`src/rtl/receptor_ps2_if.sv`:
```
// Pin-side and register-side signals of the PS/2 receiver, bundled for port connection.
// master drives the pins and EN; slave is the receiver itself.
interface receptor_ps2_if;
  logic       ps2c;
  logic       DATA_IN;
  logic       EN;
  logic [7:0] DATA_OUT_TEC;
  logic       RX_DONE;
  logic       BREAK;
  logic       ERR;

  modport master (
    output ps2c, DATA_IN, EN,
    input  DATA_OUT_TEC, RX_DONE, BREAK, ERR
  );

  modport slave (
    input  ps2c, DATA_IN, EN,
    output DATA_OUT_TEC, RX_DONE, BREAK, ERR
  );
endinterface

```
`src/rtl/receptor_ps2.sv`:
```
// PS/2 keyboard receiver: synchronizes and debounces the pins, deframes 11-bit frames and
// delivers make/break scan codes, swallowing the 0xF0 and 0xE0 prefixes.
module receptor_ps2 #(
  parameter int unsigned FILTER_LEN = 8,
  parameter int unsigned TIMEOUT    = 200000
) (
  input  logic          CLK,
  input  logic          RST,
  receptor_ps2_if.slave ps2
);

  localparam int unsigned TmoW = $clog2(TIMEOUT + 1);
  localparam logic [TmoW-1:0] TmoLast = TmoW'(TIMEOUT - 1);
  localparam logic [7:0] CodeBreak = 8'hF0;
  localparam logic [7:0] CodeExt   = 8'hE0;

  typedef enum logic [1:0] {StIdle, StData, StParity, StStop} state_e;

  // Pin synchronizers; bit 1 is the synchronized value. Idle bus is high.
  logic [1:0] c_sync_q, d_sync_q;
  logic       c_s, d_s;

  always_ff @(posedge CLK or negedge RST) begin
    if (!RST) begin
      c_sync_q <= 2'b11;
      d_sync_q <= 2'b11;
    end else begin
      c_sync_q <= {c_sync_q[0], ps2.ps2c};
      d_sync_q <= {d_sync_q[0], ps2.DATA_IN};
    end
  end

  assign c_s = c_sync_q[1];
  assign d_s = d_sync_q[1];

  // Debounce: filt only moves once the whole window agrees.
  logic [FILTER_LEN-1:0] filt_sr_q, filt_sr_d;
  logic                  filt_q, filt_d;
  logic                  fall_tick;

  always_comb begin
    filt_sr_d = {filt_sr_q[FILTER_LEN-2:0], c_s};
    filt_d    = filt_q;
    if (&filt_sr_q) begin
      filt_d = 1'b1;
    end else if (filt_sr_q == '0) begin
      filt_d = 1'b0;
    end
    fall_tick = filt_q & ~filt_d;
  end

  always_ff @(posedge CLK or negedge RST) begin
    if (!RST) begin
      filt_sr_q <= '1;
      filt_q    <= 1'b1;
    end else begin
      filt_sr_q <= filt_sr_d;
      filt_q    <= filt_d;
    end
  end

  // Deframing state
  state_e          state_q, state_d;
  logic [2:0]      bit_cnt_q, bit_cnt_d;
  logic [7:0]      shift_q, shift_d;
  logic            par_q, par_d;
  logic            brk_q, brk_d;
  logic [TmoW-1:0] tmo_q, tmo_d;
  logic [7:0]      data_q, data_d;
  logic            rx_done_q, rx_done_d;
  logic            break_q, break_d;
  logic            err_q, err_d;

  always_comb begin
    state_d   = state_q;
    bit_cnt_d = bit_cnt_q;
    shift_d   = shift_q;
    par_d     = par_q;
    brk_d     = brk_q;
    data_d    = data_q;
    rx_done_d = 1'b0;
    break_d   = 1'b0;
    err_d     = 1'b0;
    tmo_d     = (state_q == StIdle || fall_tick) ? '0 : tmo_q + TmoW'(1);

    unique case (state_q)
      StIdle: begin
        // EN gates only the start bit; a frame already under way always completes.
        if (fall_tick && ps2.EN) begin
          if (!d_s) begin
            state_d   = StData;
            bit_cnt_d = 3'd0;
          end else begin
            err_d = 1'b1;
          end
        end
      end
      StData: begin
        if (fall_tick) begin
          shift_d   = {d_s, shift_q[7:1]};
          bit_cnt_d = bit_cnt_q + 3'd1;
          if (bit_cnt_q == 3'd7) begin
            state_d = StParity;
          end
        end
      end
      StParity: begin
        if (fall_tick) begin
          par_d   = d_s;
          state_d = StStop;
        end
      end
      StStop: begin
        if (fall_tick) begin
          state_d = StIdle;
          if (d_s && (^{shift_q, par_q})) begin
            if (shift_q == CodeBreak) begin
              brk_d = 1'b1;
            end else if (shift_q != CodeExt) begin
              data_d    = shift_q;
              rx_done_d = 1'b1;
              break_d   = brk_q;
              brk_d     = 1'b0;
            end
          end else begin
            err_d = 1'b1;
            brk_d = 1'b0;
          end
        end
      end
      default: state_d = StIdle;
    endcase

    // Abandon a partial frame when ps2c stalls.
    if (state_q != StIdle && !fall_tick && tmo_q == TmoLast) begin
      state_d = StIdle;
      err_d   = 1'b1;
      brk_d   = 1'b0;
      tmo_d   = '0;
    end
  end

  always_ff @(posedge CLK or negedge RST) begin
    if (!RST) begin
      state_q   <= StIdle;
      bit_cnt_q <= 3'd0;
      shift_q   <= 8'h00;
      par_q     <= 1'b0;
      brk_q     <= 1'b0;
      tmo_q     <= '0;
      data_q    <= 8'h00;
      rx_done_q <= 1'b0;
      break_q   <= 1'b0;
      err_q     <= 1'b0;
    end else begin
      state_q   <= state_d;
      bit_cnt_q <= bit_cnt_d;
      shift_q   <= shift_d;
      par_q     <= par_d;
      brk_q     <= brk_d;
      tmo_q     <= tmo_d;
      data_q    <= data_d;
      rx_done_q <= rx_done_d;
      break_q   <= break_d;
      err_q     <= err_d;
    end
  end

  assign ps2.DATA_OUT_TEC = data_q;
  assign ps2.RX_DONE      = rx_done_q;
  assign ps2.BREAK        = break_q;
  assign ps2.ERR          = err_q;

endmodule

```
`src/flat_wrapper.sv`:
```
// flat-port wrapper written by rule: the top's interface ports become plain ports
module receptor_ps2_flat 
#(
  parameter int unsigned FILTER_LEN = 8,
  parameter int unsigned TIMEOUT    = 200000
)
  (CLK, RST, ps2_ps2c, ps2_DATA_IN, ps2_EN, ps2_DATA_OUT_TEC, ps2_RX_DONE, ps2_BREAK, ps2_ERR);
  receptor_ps2_if ps2_i ();
  input  logic CLK;
  input  logic RST;
  input wire logic [$bits(ps2_i.ps2c)-1:0] ps2_ps2c;
  input wire logic [$bits(ps2_i.DATA_IN)-1:0] ps2_DATA_IN;
  input wire logic [$bits(ps2_i.EN)-1:0] ps2_EN;
  output wire logic [$bits(ps2_i.DATA_OUT_TEC)-1:0] ps2_DATA_OUT_TEC;
  output wire logic [$bits(ps2_i.RX_DONE)-1:0] ps2_RX_DONE;
  output wire logic [$bits(ps2_i.BREAK)-1:0] ps2_BREAK;
  output wire logic [$bits(ps2_i.ERR)-1:0] ps2_ERR;
  assign ps2_i.ps2c = ps2_ps2c;
  assign ps2_i.DATA_IN = ps2_DATA_IN;
  assign ps2_i.EN = ps2_EN;
  assign ps2_DATA_OUT_TEC = ps2_i.DATA_OUT_TEC;
  assign ps2_RX_DONE = ps2_i.RX_DONE;
  assign ps2_BREAK = ps2_i.BREAK;
  assign ps2_ERR = ps2_i.ERR;
  receptor_ps2 #(.FILTER_LEN(FILTER_LEN), .TIMEOUT(TIMEOUT)) u_core (.CLK(CLK), .RST(RST), .ps2(ps2_i));
endmodule
```
`config.mk`:
```
export PLATFORM = asap7
export DESIGN_NAME = receptor_ps2_flat
export DESIGN_NICKNAME = d
export VERILOG_FILES = /design/src/rtl/receptor_ps2_if.sv /design/src/rtl/receptor_ps2.sv /design/src/flat_wrapper.sv
export SDC_FILE = /design/constraint.sdc
export NUM_CORES = 1
export LEC_CHECK = 0
export BUFFER_PORTS_ARGS = -buffer_cell BUFx2_ASAP7_75t_R
export CELL_PAD_IN_SITES_DETAIL_PLACEMENT = 2
export CELL_PAD_IN_SITES_GLOBAL_PLACEMENT = 2
export CORE_MARGIN = 1.2
export CORE_UTILIZATION = 39
export CORNER = BC
export CTS_CLUSTER_DIAMETER = 50
export DETAILED_ROUTE_END_ITERATION = 8
export GPL_TIMING_DRIVEN = 0
export PLACE_DENSITY = 0.86
export SYNTH_ARGS = -nofsm -noshare
export SYNTH_HDL_FRONTEND = slang
export SYNTH_SLANG_ARGS = --single-unit
```
`constraint.sdc`:
```
# times in ps, capacitances in fF
create_clock -name CLK -period 270 [get_ports CLK]
set_clock_uncertainty 5 [all_clocks]
set_input_delay 27 -clock CLK [delete_from_list [all_inputs] [get_ports CLK]]
set_output_delay 27 -clock CLK [all_outputs]
set_load 0.5 [all_outputs]
```
=== Word-level counts from Yosys, hierarchy flattened ===
Index checks and enable logic that the tools add are counted.

* Add/sub/neg operators: 2
* Equal/unequal tests: 17
* Mux-type cells: 38
* Bitwise gates (word level): 3
* Reduce and logical (&&, ||, !) cells: 20

{| class="wikitable"
|+ Operators by type and width
! operator !! count
|-
| $mux W18 || 2
|-
| $mux W1 || 23
|-
| $add A18 B1 Y18 const B || 1
|-
| $eq A18 B18 Y1 const B || 1
|-
| $mux W2 || 7
|-
| $ne A3 B1 Y1 const B || 4
|-
| $mux W3 || 3
|-
| $reduce_xor A9 Y1 || 1
|-
| $eq A8 B8 Y1 const B || 1
|-
| $logic_not A8 Y1 || 1
|-
| $ne A8 B8 Y1 const B || 1
|-
| $pmux W2 S4 || 1
|-
| $reduce_and A8 Y1 || 1
|-
| $reduce_bool A2 Y1 || 4
|-
| $ne A3 B3 Y1 const B || 2
|-
| $pmux W3 S2 || 1
|-
| $reduce_and A6 Y1 || 1
|-
| $reduce_and A5 Y1 || 1
|-
| $eq A2 B2 Y1 const B || 2
|-
| $logic_and A1 B1 Y1 || 4
|-
| $ne A2 B2 Y1 const B || 2
|-
| $ne A4 B4 Y1 const B || 1
|-
| $reduce_and A2 Y1 || 2
|-
| $reduce_and A4 Y1 || 1
|-
| 11 further kinds || 12
|}

* Bits in registers: 57
* Input port bits: 5
* Output and inout bits: 11
* Logic and storage cells: 94

=== Logic depth before layout (Yosys ltp) ===
Gate-level depths: netlist of the first run.

* Word-level depth: 10
* Depth in mapped cells: 7

=== Least setup slack after synthesis of the first run ===
Ideal clock, no wire load.

* Path kind: reg2reg
* Start point: register u_core.tmo_q[0]
* End point: register u_core.tmo_q[17]
* Setup time: 14.6 ps
* Data arrival time: 245.7 ps
* Required time: 250.4 ps
* Slack: 4.7 ps
* Cell stages (with the launch flop): 7
* Buffers on the path: 0
* Cells stage by stage: DFFASRHQNx1 OR4x2 OR5x2 OR4x2 OR4x1 XOR2x2 AND2x4

* Word-level cells in the longest chain between the ends: 3
* Elaborated cells on any way between the ends: 5
* Those cells by class: 1 x add/sub; 1 x eq/ne; 2 x mux; 1 x reduce/logical

{| class="wikitable"
|+ RTL lines
! element !! RTL line !! text
|-
| from (decl) || receptor_ps2.sv:68 || <nowiki>logic [TmoW-1:0] tmo_q, tmo_d;</nowiki>
|-
| from (signal assigned) || receptor_ps2.sv:161 || <nowiki>tmo_q <= tmo_d;</nowiki>
|-
| $add A18 B1 Y18 or $eq A18 B18 Y1 (tied branches) || receptor_ps2.sv:84, receptor_ps2.sv:135 ||
|-
| $mux W18 or $logic_and A1 B1 Y1 (tied branches) || receptor_ps2.sv:84, receptor_ps2.sv:135 ||
|-
| $mux W18 * || receptor_ps2.sv:135 || <nowiki>if (state_q != StIdle && !fall_tick && tmo_q == TmoLast) begin</nowiki>
|-
| named net u_core.tmo_d[17] || receptor_ps2.sv:68 ||
|}

Mark *: on every way through the listed nets, which the timed path passes. The rest lies on a longest branch.
A chain may end at the register's enable or synchronous reset.

=== Worst setup path after layout of the first run ===
* Start point: register u_core.tmo_q[4]
* End point: register u_core.tmo_q[17]

The elaborated chain is that of the path after synthesis.

==> results of run 1 <==
## flip-flops by register name, summed over array words and instances, names as in the netlist
| signal | cells |
|---|---|
| u_core.bit_cnt_q | 3 |
| u_core.brk_q | 1 |
| u_core.c_sync_q | 2 |
| u_core.d_sync_q | 2 |
| u_core.filt_q | 1 |
| u_core.filt_sr_q | 8 |
| u_core.par_q | 1 |
| u_core.ps2.BREAK | 1 |
| u_core.ps2.DATA_OUT_TEC | 8 |
| u_core.ps2.ERR | 1 |
| u_core.ps2.RX_DONE | 1 |
| u_core.shift_q | 8 |
| u_core.state_q | 2 |
| u_core.tmo_q | 18 |
## worst max-delay path, stage by stage (launching register included)
cell and delay [ps]:
DFFASRHQNx1 51, OR4x1 35, OR5x2 47, OR4x2 40, OR4x1 32, XOR2x2 27, AND2x4 13
## power groups by stage
stage | Sequential (uW) | Combinational [uW] | Clock, uW
after global routing | 195 | 26.1 | 260
after CTS | 194 | 23.4 | 246
after detailed placement | 201 | 21.4 | 0
final | 194 | 23.9 | 243
after global placement | 200 | 21.1 | 0
after floorplan | 200 | 12.6 | 0
## cell families (layout without fill, tap and decap cells)
logic type,count (synthesis),after routing
xor+xnor,13,13
buf+inv,45,91
simple gates,96,96
flops,57,57
compound gates,30,30
other cells,1,57
## stage by stage
step | area, um^2 | setup slack (ps) | total power (uW)
after floorplan | 40.9 | 4.71 | 213
after global placement | 44.1 | -4.45 | 222
after detailed placement | 44.1 | -7.81 | 222
after CTS | 46.5 | 2.30 | 464
after global routing | 46.9 | 0.114 | 480
final | 46.9 | 4.89 | 461
## placed cells by master, fill, tap and decap left out
| cell type | count |
|---|---|
| AO21x1 | 3 |
| BUFx12 | 2 |
| OR3x4 | 2 |
| XOR2x2 | 3 |
| NOR2x1 | 1 |
| INVx3 | 1 |
| OR4x2 | 2 |
| XNOR2x2 | 10 |
| NAND2x1 | 25 |
| OAI21x1 | 5 |
| OR2x4 | 2 |
| AND2x2 | 6 |
| OR2x2 | 2 |
| AND3x1 | 19 |
| DFFASRHQNx1 | 57 |
| NOR3x1 | 1 |
| OR4x1 | 15 |
| INVx4 | 2 |
| AND2x4 | 1 |
| OR5x2 | 1 |
| INVx1 | 39 |
| AND4x1 | 6 |
| AOI211x1 | 1 |
| OA21x2 | 21 |
| NAND3x1 | 2 |
| AND5x1 | 2 |
| TIEHIx1 | 57 |
| OR5x1 | 3 |
| BUFx8 | 1 |
| BUFx2 | 37 |
| BUFx3 | 9 |
| OR3x1 | 6 |
## path summary, 6_finish.rpt
kind	from	endpoint	slack [ps]	cells after the start
worst min register to register	u_core.c_sync_q[1]	u_core.filt_sr_q[0]	24	1
worst min-delay path	ps2_EN	u_core.ps2.ERR	6	4
min in group asynchronous	RST	u_core.ps2.DATA_OUT_TEC[4]	14	1
worst max-delay path	u_core.tmo_q[4]	u_core.tmo_q[17]	5	6
max in group asynchronous	RST	u_core.filt_sr_q[4]	164	1
worst max register to register	u_core.tmo_q[4]	u_core.tmo_q[17]	5	6
## per-layer routing
layer  global-route usage [%]  share of wire [%]
M3                       12.7                 51
M6                          0                  0
M4                       1.77                5.5
M2                       13.4                 40
M5                       2.42                3.5
M7                          0                  0
## layout make-up
| type | instances | area, um^2 |
|---|---|---|
| Clock buffer | 13 | 1.37 |
| Fill cell | 630 | 49.1 |
| Clock inverter | 3 | 0.248 |
| Inverter | 39 | 1.71 |
| Buffer | 6 | 0.437 |
| Multi-Input combinational cell | 139 | 14.6 |
| Tap cell | 72 | 2.10 |
| Tie cell | 57 | 2.49 |
| Timing Repair Buffer | 30 | 2.32 |
| Sequential cell | 57 | 21.6 |
## synth_stat cells, drive strengths merged
cell type   n  area (um^2)
AND2        7        0.671
OR4        17         1.76
XNOR2      10         1.60
XOR2        3        0.481
TIEHI       1       0.0437
NOR3        1        0.160
AND4        6        0.612
AOI211      1        0.175
AO21        3        0.262
NOR2        1       0.0875
BUF         6        0.437
DFFASRHQN  57         21.6
NAND3       2        0.321
OR5         4        0.481
AND3       19         1.66
NAND2      25         2.19
OR2         4        0.408
INV        39         1.71
AND5        2        0.233
OAI21       5        0.583
OR3         8        0.787
OA21       21         2.14
## timing repair
item                       4_1_cts  5_1_grt
pin swaps                        0        2
hold endpoints to repair         2        0
hold buffers                     6        0
setup buffers                    4        5
setup endpoints to repair        1        1
==> impl_metrics.toml, run 1 <==
[timing]
finalCriticalPeriod_ps = 265
finalHoldViolations = 0
whs_ps = 5.98
tightest_slew_ps = 204
max_clock_freq_mhz = 3770
timing.final.crit_share_pct = 98.2
slew_viol_final = 0
rsz0062_at_grt = "false"
slew_headroom_pct = 36.3
finalSetupViolations = 0
setup_tns_ps = 0

[global_route]
grt_pass1_wl_um = 1210
grt_pass1_vias = 2547
grt_max_degree = 58
grt_usage_pct = 6.17
grt-ovfl-total = 0

[synthesis]
ys_types = 27
ys_ff_latch = 57
syn_avg_cell_area_um2 = 0.159
synthSimpleGateAreaFrac_pct = 24.4
syn_inst = 242
synth_compound_area_share_pct = 8.24
yosys.area_share.adder_pct = 0
syn_area_um2 = 38.4
yosys_warnings = 1
synth_comb_area_leader = "simple AND/OR/NAND/NOR gates"
ys_seq_area_share_pct = 56.2
synth_xor_area_share_pct = 5.43

[pwr]
netSwitchingFraction_pct = 31.2
clock_power_share_pct = 52.7
power_density_nw_per_um2 = 9830
seqPwrFrac_pct = 42.1
p_leak_uw = 0.0226
p_sw_uw = 144
p_int_uw = 317
combinationalPowerShare_pct = 5.2
peakVddDrop_mv = 2.61

[floorplanning]
fp-row-count = 36
die_h_um = 12.3
die-area_um2 = 152
ios = 16
initial_core_util_pct = 40.0
die_w_um = 12.3
coreArea_um2 = 96.1

[placed_design]
dp_cells = 385
place.gp.congestion = 0.561
hpwl_um = 494
port_buffers = 15

[worst_setup_path]
worstSetupPathType = "reg2reg"
startpoint_type = "flop"
crit_required_ps = 296
worstPathArrival_ps = 292
worst_setup_path_end_kind = "flop"
path_max_fanout = 5

[run_status]
outcome = "finished clean"

[route]
drt_iter0_drc = 72
m2_length_um = 285
wl_m3_um = 365
wirelength_um = 715
drt.antenna.violating_nets = 0
via_count = 2453
drc_errors = 0
routed-wl-m4_um = 39
wl_per_cell_um = 1.72
first_pass_iters = 4
vias_per_cell = 5.90

[min_path]
holdCritPathClass = "in2reg"

[clock_tree]
cts_root_buf = "BUFx2"
cts_resized = 0
cts_tree = "built"
path_clk_slew_ps = 23
clkLatencyLatePin_ps = 45
htree_levels = 3
cts_sinks = 57
cts_buffer_depth = 2
cts_buffers = 9

[layout]
fin_cells = 416
drive_gt1_share_pct = 29.7
num_antenna_cells = 0
fin_util_pct = 48.8
fin_nets = 344
syn_to_final_growth_pct = 22.1

[flow_run]
cap_violations = 0
Power figures use the tool's default switching activity.
==> run 2: changes to the inputs <==
CORE_UTILIZATION = 40   (was 39)
CTS_BUF_LIST = BUFx8_ASAP7_75t_R   (was unset)
PLACE_DENSITY = 0.88   (was 0.86)
==> run 2 against run 1 <==
Against the previous run: power rose by 14%; global-route usage down 0.11 points; sequential share of layout area about the same; critical endpoint unchanged; largest cell class unchanged; cell count shrank 1.9%; routed wire length unchanged.
==> impl_metrics.toml, run 2 (synthesis gave the netlist of run 1 again) <==
[run_status]
outcome = "finished clean"

[timing]
finalSetupViolations = 0
slew_viol_final = 0
tightest_slew_ps = 216
rsz0062_at_grt = "false"
timing.final.crit_share_pct = 97.8
finalHoldViolations = 0
whs_ps = 6.56
slew_headroom_pct = 32.4
finalCriticalPeriod_ps = 264
max_clock_freq_mhz = 3790

[clock_tree]
htree_levels = 3
cts_buffer_depth = 2
clkLatencyLatePin_ps = 39
cts_buffers = 9
path_clk_slew_ps = 10
cts_sinks = 57
cts_root_buf = "BUFx8"
cts_resized = 0
cts_tree = "built"

[floorplanning]
die_w_um = 12.2
ios = 16
die_h_um = 12.2
coreArea_um2 = 91.9
initial_core_util_pct = 41.8
fp-row-count = 35
die-area_um2 = 149

[route]
vias_per_cell = 5.97
wl_per_cell_um = 1.75
via_count = 2437
drt.antenna.violating_nets = 0
drc_errors = 0
first_pass_iters = 3
drt_iter0_drc = 87
wirelength_um = 715

[worst_setup_path]
slowest_delay_ps = 50
crit_required_ps = 290
cp_common_cell = "OR4x1"
r2r-start = "u_core.tmo_q[5]"
slowest_stage = "DFFASRHQNx1"
worstPathArrival_ps = 284
worst_setup_path_end_kind = "flop"
r2r_cells = 6
crit_chain = "OR4x1, OR5x2, OR4x2, OR4x1, XOR2x2, AND2x4"
timing.critical_path.from = "u_core.tmo_q[5]"
path_max_fanout = 5
worstSetupPathType = "reg2reg"
startpoint_type = "flop"

[global_route]
grt_max_degree = 58
grt_usage_pct = 6.06
grt_pass1_wl_um = 1170
grt_pass1_vias = 2426
grt-ovfl-total = 0

[layout]
num_antenna_cells = 0
top_register = "u_core.tmo_q"
fin_util_pct = 51.1
mostFrequentLayoutCells = "DFFASRHQNx1 (57), TIEHIx1 (57), INVx1 (41), NAND2x1 (25), BUFx2 (25)"
multi_input_area_um2 = 14.6
fin_nets = 338
syn_to_final_growth_pct = 22.1
fin_cells = 408
largest_register_ff_count = 18
seq_area_um2 = 21.6
n_fill_cell = 584
drive_gt1_share_pct = 27.8
fin_area_um2 = 46.9

[min_path]
holdCritPathClass = "in2reg"
hold_start = "ps2_ps2c"
hold_depth = 3

[placed_design]
hpwl_um = 497
place.gp.congestion = 0.543
port_buffers = 15
postPlaceCellArea_um2 = 44.0
dp_cells = 383

[pwr]
p_leak_uw = 0.0225
power_density_nw_per_um2 = 11200
peakVddDrop_mv = 4.16

[flow_run]
cap_violations = 0
run 2: final timing paths:
check                                 endpoint  slack [ps]
hold / removal              u_core.c_sync_q[0]           7
setup / recovery              u_core.tmo_q[17]           6
setup reg to reg              u_core.tmo_q[17]           6
hold reg to reg            u_core.filt_sr_q[0]          26
min in group asynchronous     u_core.tmo_q[15]          28
max in group asynchronous  u_core.filt_sr_q[6]         158
run 2: timing repair:
item                                   CTS  global route
setup endpoints to repair                1             1
setup buffers                            2             3
pin swaps                                0             0
hold buffers                             4             0
endpoints found under the hold margin    2             0
run 2: through the flow:
step | power (uW) | setup TNS, ps | setup slack, ps
CTS | 530 | 0 | 0.139
global route | 544 | 0 | 0.890
detailed placement | 222 | -4.78 | -4.78
finish | 527 | 0 | 5.87
global placement | 222 | -4.12 | -4.12
floorplan | 213 | 0 | 4.71
run 2: critical path, delay by kind of cell, from the launching register on:
family	cells	cell delay [ps]
xor gates and xnor gates	1	27
DFF	1	50
and+or+nand+nor	5	166
run 2: layer usage:
layer  global-route usage, %  wire length [um]  vias to the layer above
M6                         0                 0                        0
M2                      13.6               298                     1417
M5                      2.08                17                        0
M7                         0                 0                        -
M1                         -                 -                      933
M4                      1.84                36                       18
M3                      12.1               362                       69
run 2: report_power, final:
group          switching (uW)  leakage, uW  internal, uW
Combinational            19.1       0.0148          4.29
Clock                     119      0.00180           188
Sequential               3.14      0.00590           193
Total                     141       0.0225           386
run 2: final cells by class:
class	instances	area share, %
sequential	57	46.1
multi-input combinational	139	31.2
tie	57	5.31
tap	70	4.35
clock buffer	11	4.10
timing repair buffer	24	3.88
inverter	39	3.64
buffer	6	0.932
clock inverter	5	0.559
==> run 3: changes to the inputs <==
ABC_AREA = 1   (was unset)
CORE_UTILIZATION = 45   (was 40)
PLACE_DENSITY = 0.95   (was 0.88)
clock period = 330 ps   (was 270 ps; I/O delays follow)
==> run 3 against run 2 <==
Against the previous run: register-to-register slack better by 85 ps; first-iteration DRC count down 53%; global-route usage is 1.8 points higher; critical path depth grew 4; final area is 14% higher; power is 20% higher; critical endpoint is now u_core.tmo_q[16]; largest cell class unchanged; largest power group unchanged.
==> impl_metrics.toml, run 3 <==
[timing]
rsz0062_at_grt = "false"
tightest_slew_ps = 204
slew_viol_final = 0
setup_tns_ps = 0
slew_headroom_pct = 36.4
timing.final.crit_share_pct = 72.5
max_clock_freq_mhz = 4180
finalSetupViolations = 0
finalHoldViolations = 0
finalCriticalPeriod_ps = 239

[route]
first_pass_iters = 4
drt.antenna.violating_nets = 0
vias_per_cell = 5.98
via_count = 2913
drt_iter0_drc = 41
drc_errors = 0
wl_per_cell_um = 1.86
wirelength_um = 905

[clock_tree]
path_clk_slew_ps = 11
cts_root_buf = "BUFx8"
cts_buffer_depth = 2
post_cts.repair.setup_buffers = 0
clkLatencyLatePin_ps = 40
cts_tree = "built"
htree_levels = 3
cts_sinks = 57
cts_buffers = 9

[min_path]
holdCritPathClass = "in2reg"
hold_start = "ps2_DATA_IN"
hold_end = "u_core.d_sync_q[0]"
hold_depth = 3

[pwr]
power_density_nw_per_um2 = 11800
seqPwrFrac_pct = 31.8
clock_power_share_pct = 42.4
netSwitchingFraction_pct = 36.0
p_sw_uw = 228
combinationalPowerShare_pct = 25.8
p_leak_uw = 0.0251
peakVddDrop_mv = 4.66
total_power_uw = 633
p_int_uw = 405

[layout]
n_fill_cell = 665
mostFrequentLayoutCells = "INVx1 (63), DFFASRHQNx1 (57), TIEHIx1 (57), NAND2x1 (42), NOR2x1 (38)"
fin_nets = 416
syn_to_final_growth_pct = 18.1
num_antenna_cells = 0
largest_register_ff_count = 18
top_register = "u_core.tmo_q"
drive_gt1_share_pct = 17.6
final_common_cell = "INVx1"

[synthesis]
syn_avg_cell_area_um2 = 0.140
yosysMostFrequentCell = "INVx1"
yosysTopAreaCellShare_pct = 47.6
ys_ff_latch = 57
async_reset_ff_share_pct = 100
syn_area_um2 = 45.4
synth_commonest_cells = "INVx1 (62), DFFASRHQNx1 (57), NAND2x1 (42), NOR2x1 (38), OAI21x1 (25)"
yosys.area.top_type = "DFFASRHQNx1"
yosys_warnings = 1
syn_inst = 325
ys_seq_area_share_pct = 47.6
ys_top_cells_by_area = "DFFASRHQNx1 (48%), NAND2x1 (8.1%), NOR2x1 (7.3%)"
ys_types = 25
synth_flop_cell = "DFFASRHQNx1"

[floorplanning]
ios = 16
fp-row-count = 36
die-area_um2 = 155
coreArea_um2 = 97.1
initial_core_util_pct = 46.7
die_h_um = 12.4
die_w_um = 12.4

[placed_design]
place.gp.congestion = 0.519
port_buffers = 15
hpwl_um = 630

[worst_setup_path]
r2r_setup_slack_ps = 91
r2r-end = "u_core.tmo_q[16]"
worst_setup_path_end_kind = "flop"
worstPathArrival_ps = 259
worstSetupPathType = "reg2reg"
crit_required_ps = 350
startpoint_type = "flop"
path_max_fanout = 7
r2r-start = "u_core.filt_sr_q[5]"
r2r_cells = 10

[global_route]
grt_pass1_wl_um = 1540
grt_pass1_vias = 3114
grt_usage_pct = 7.88
grt_max_degree = 58
grt-ovfl-total = 0

[flow_run]
cap_violations = 0

[run_status]
outcome = "finished clean"
-- run 3: cell count changes after synthesis, moves of 8 or more --
| cell | change |
|---|---|
| INVx1 | +23 |
| NOR2x1 | +37 |
| OR4x1 | -13 |
| XNOR2x2 | -8 |
| AO21x1 | +11 |
| OAI21x1 | +20 |
| NAND2x1 | +17 |
| NAND3x1 | +9 |
| OA21x2 | -12 |
-- run 3: how the worst max path moves through the flow --
stage	startpoint	to	slack [ps]	cells after the start
finish	u_core.filt_sr_q[5]	u_core.tmo_q[16]	91	10
detailed placement	u_core.filt_sr_q[5]	u_core.tmo_q[16]	95	10
floorplan	u_core.filt_sr_q[5]	u_core.tmo_q[16]	119	10
global route	u_core.filt_sr_q[5]	u_core.tmo_q[16]	77	10
CTS	u_core.filt_sr_q[5]	u_core.tmo_q[16]	89	10
global placement	u_core.filt_sr_q[5]	u_core.tmo_q[16]	99	10
-- run 3: cells by family after synthesis --
| logic type | count (synthesis) | share of synthesized area (%) |
|---|---|---|
| and+or+nand+nor | 133 | 28.7 |
| buffers and inverters | 70 | 7.33 |
| DFF | 57 | 47.6 |
| AOI/OAI and AO/OA | 55 | 13.0 |
| xor gates and xnor gates | 9 | 3.25 |
| other | 1 | 0.0964 |
-- run 3: timing repair --
action	in CTS	in global routing
endpoints found under the hold margin	2	0
hold buffers	4	0
gates resized for setup	0	0
-- run 3: layout make-up --
cell class	instances	area, um^2	share of cell area (%)
tap	72	2.10	3.92
tie	57	2.49	4.65
multi-input combinational	197	20.4	38.0
buffer	4	0.379	0.707
inverter	66	2.95	5.50
timing repair buffer	19	1.39	2.59
clock inverter	3	0.190	0.354
sequential	57	21.6	40.3
clock buffer	12	2.10	3.92
-- run 3: power by group through the flow --
stage / sequential, uW / combinational (uW) / clock (uW)
final: 201 / 163 / 269
after floorplan: 203 / 137 / 0
after global routing: 202 / 173 / 280
after detailed placement: 204 / 160 / 0
after global placement: 204 / 156 / 0
after CTS: 201 / 164 / 271
-- run 3: routing by layer --
metal	vias to the layer above	track usage [%]	wire (um)
M7	-	0	0
M5	0	2.24	18
M4	20	1.73	45
M6	0	0	0
M3	105	18.3	516
M2	1669	15.7	325
M1	1119	-	-
-- run 3: critical path, stage by stage (launching register included) --
cell,delay [ps]
DFFASRHQNx1,50
NAND2x1,16
NOR2x1,12
NAND2x1,21
NOR2x2,19
NOR2x2,20
INVx1,14
NOR2x1,21
INVx2,16
AO21x1,20
NOR2x1,7
-- run 3: metrics by stage --
stage               hold WS [ps]  instances  worst slack (ps)  utilization [%]  instance area, um^2
floorplan                   2.21        381               119                -                 47.8
global placement            25.9        468              99.5             52.5                 51.0
detailed placement          26.7        468              95.2             52.5                 51.0
CTS                         9.84        487              89.3             55.2                 53.6
global route                10.2        487              77.5             55.2                 53.6
finish                      11.1        487              90.8             55.2                 53.6
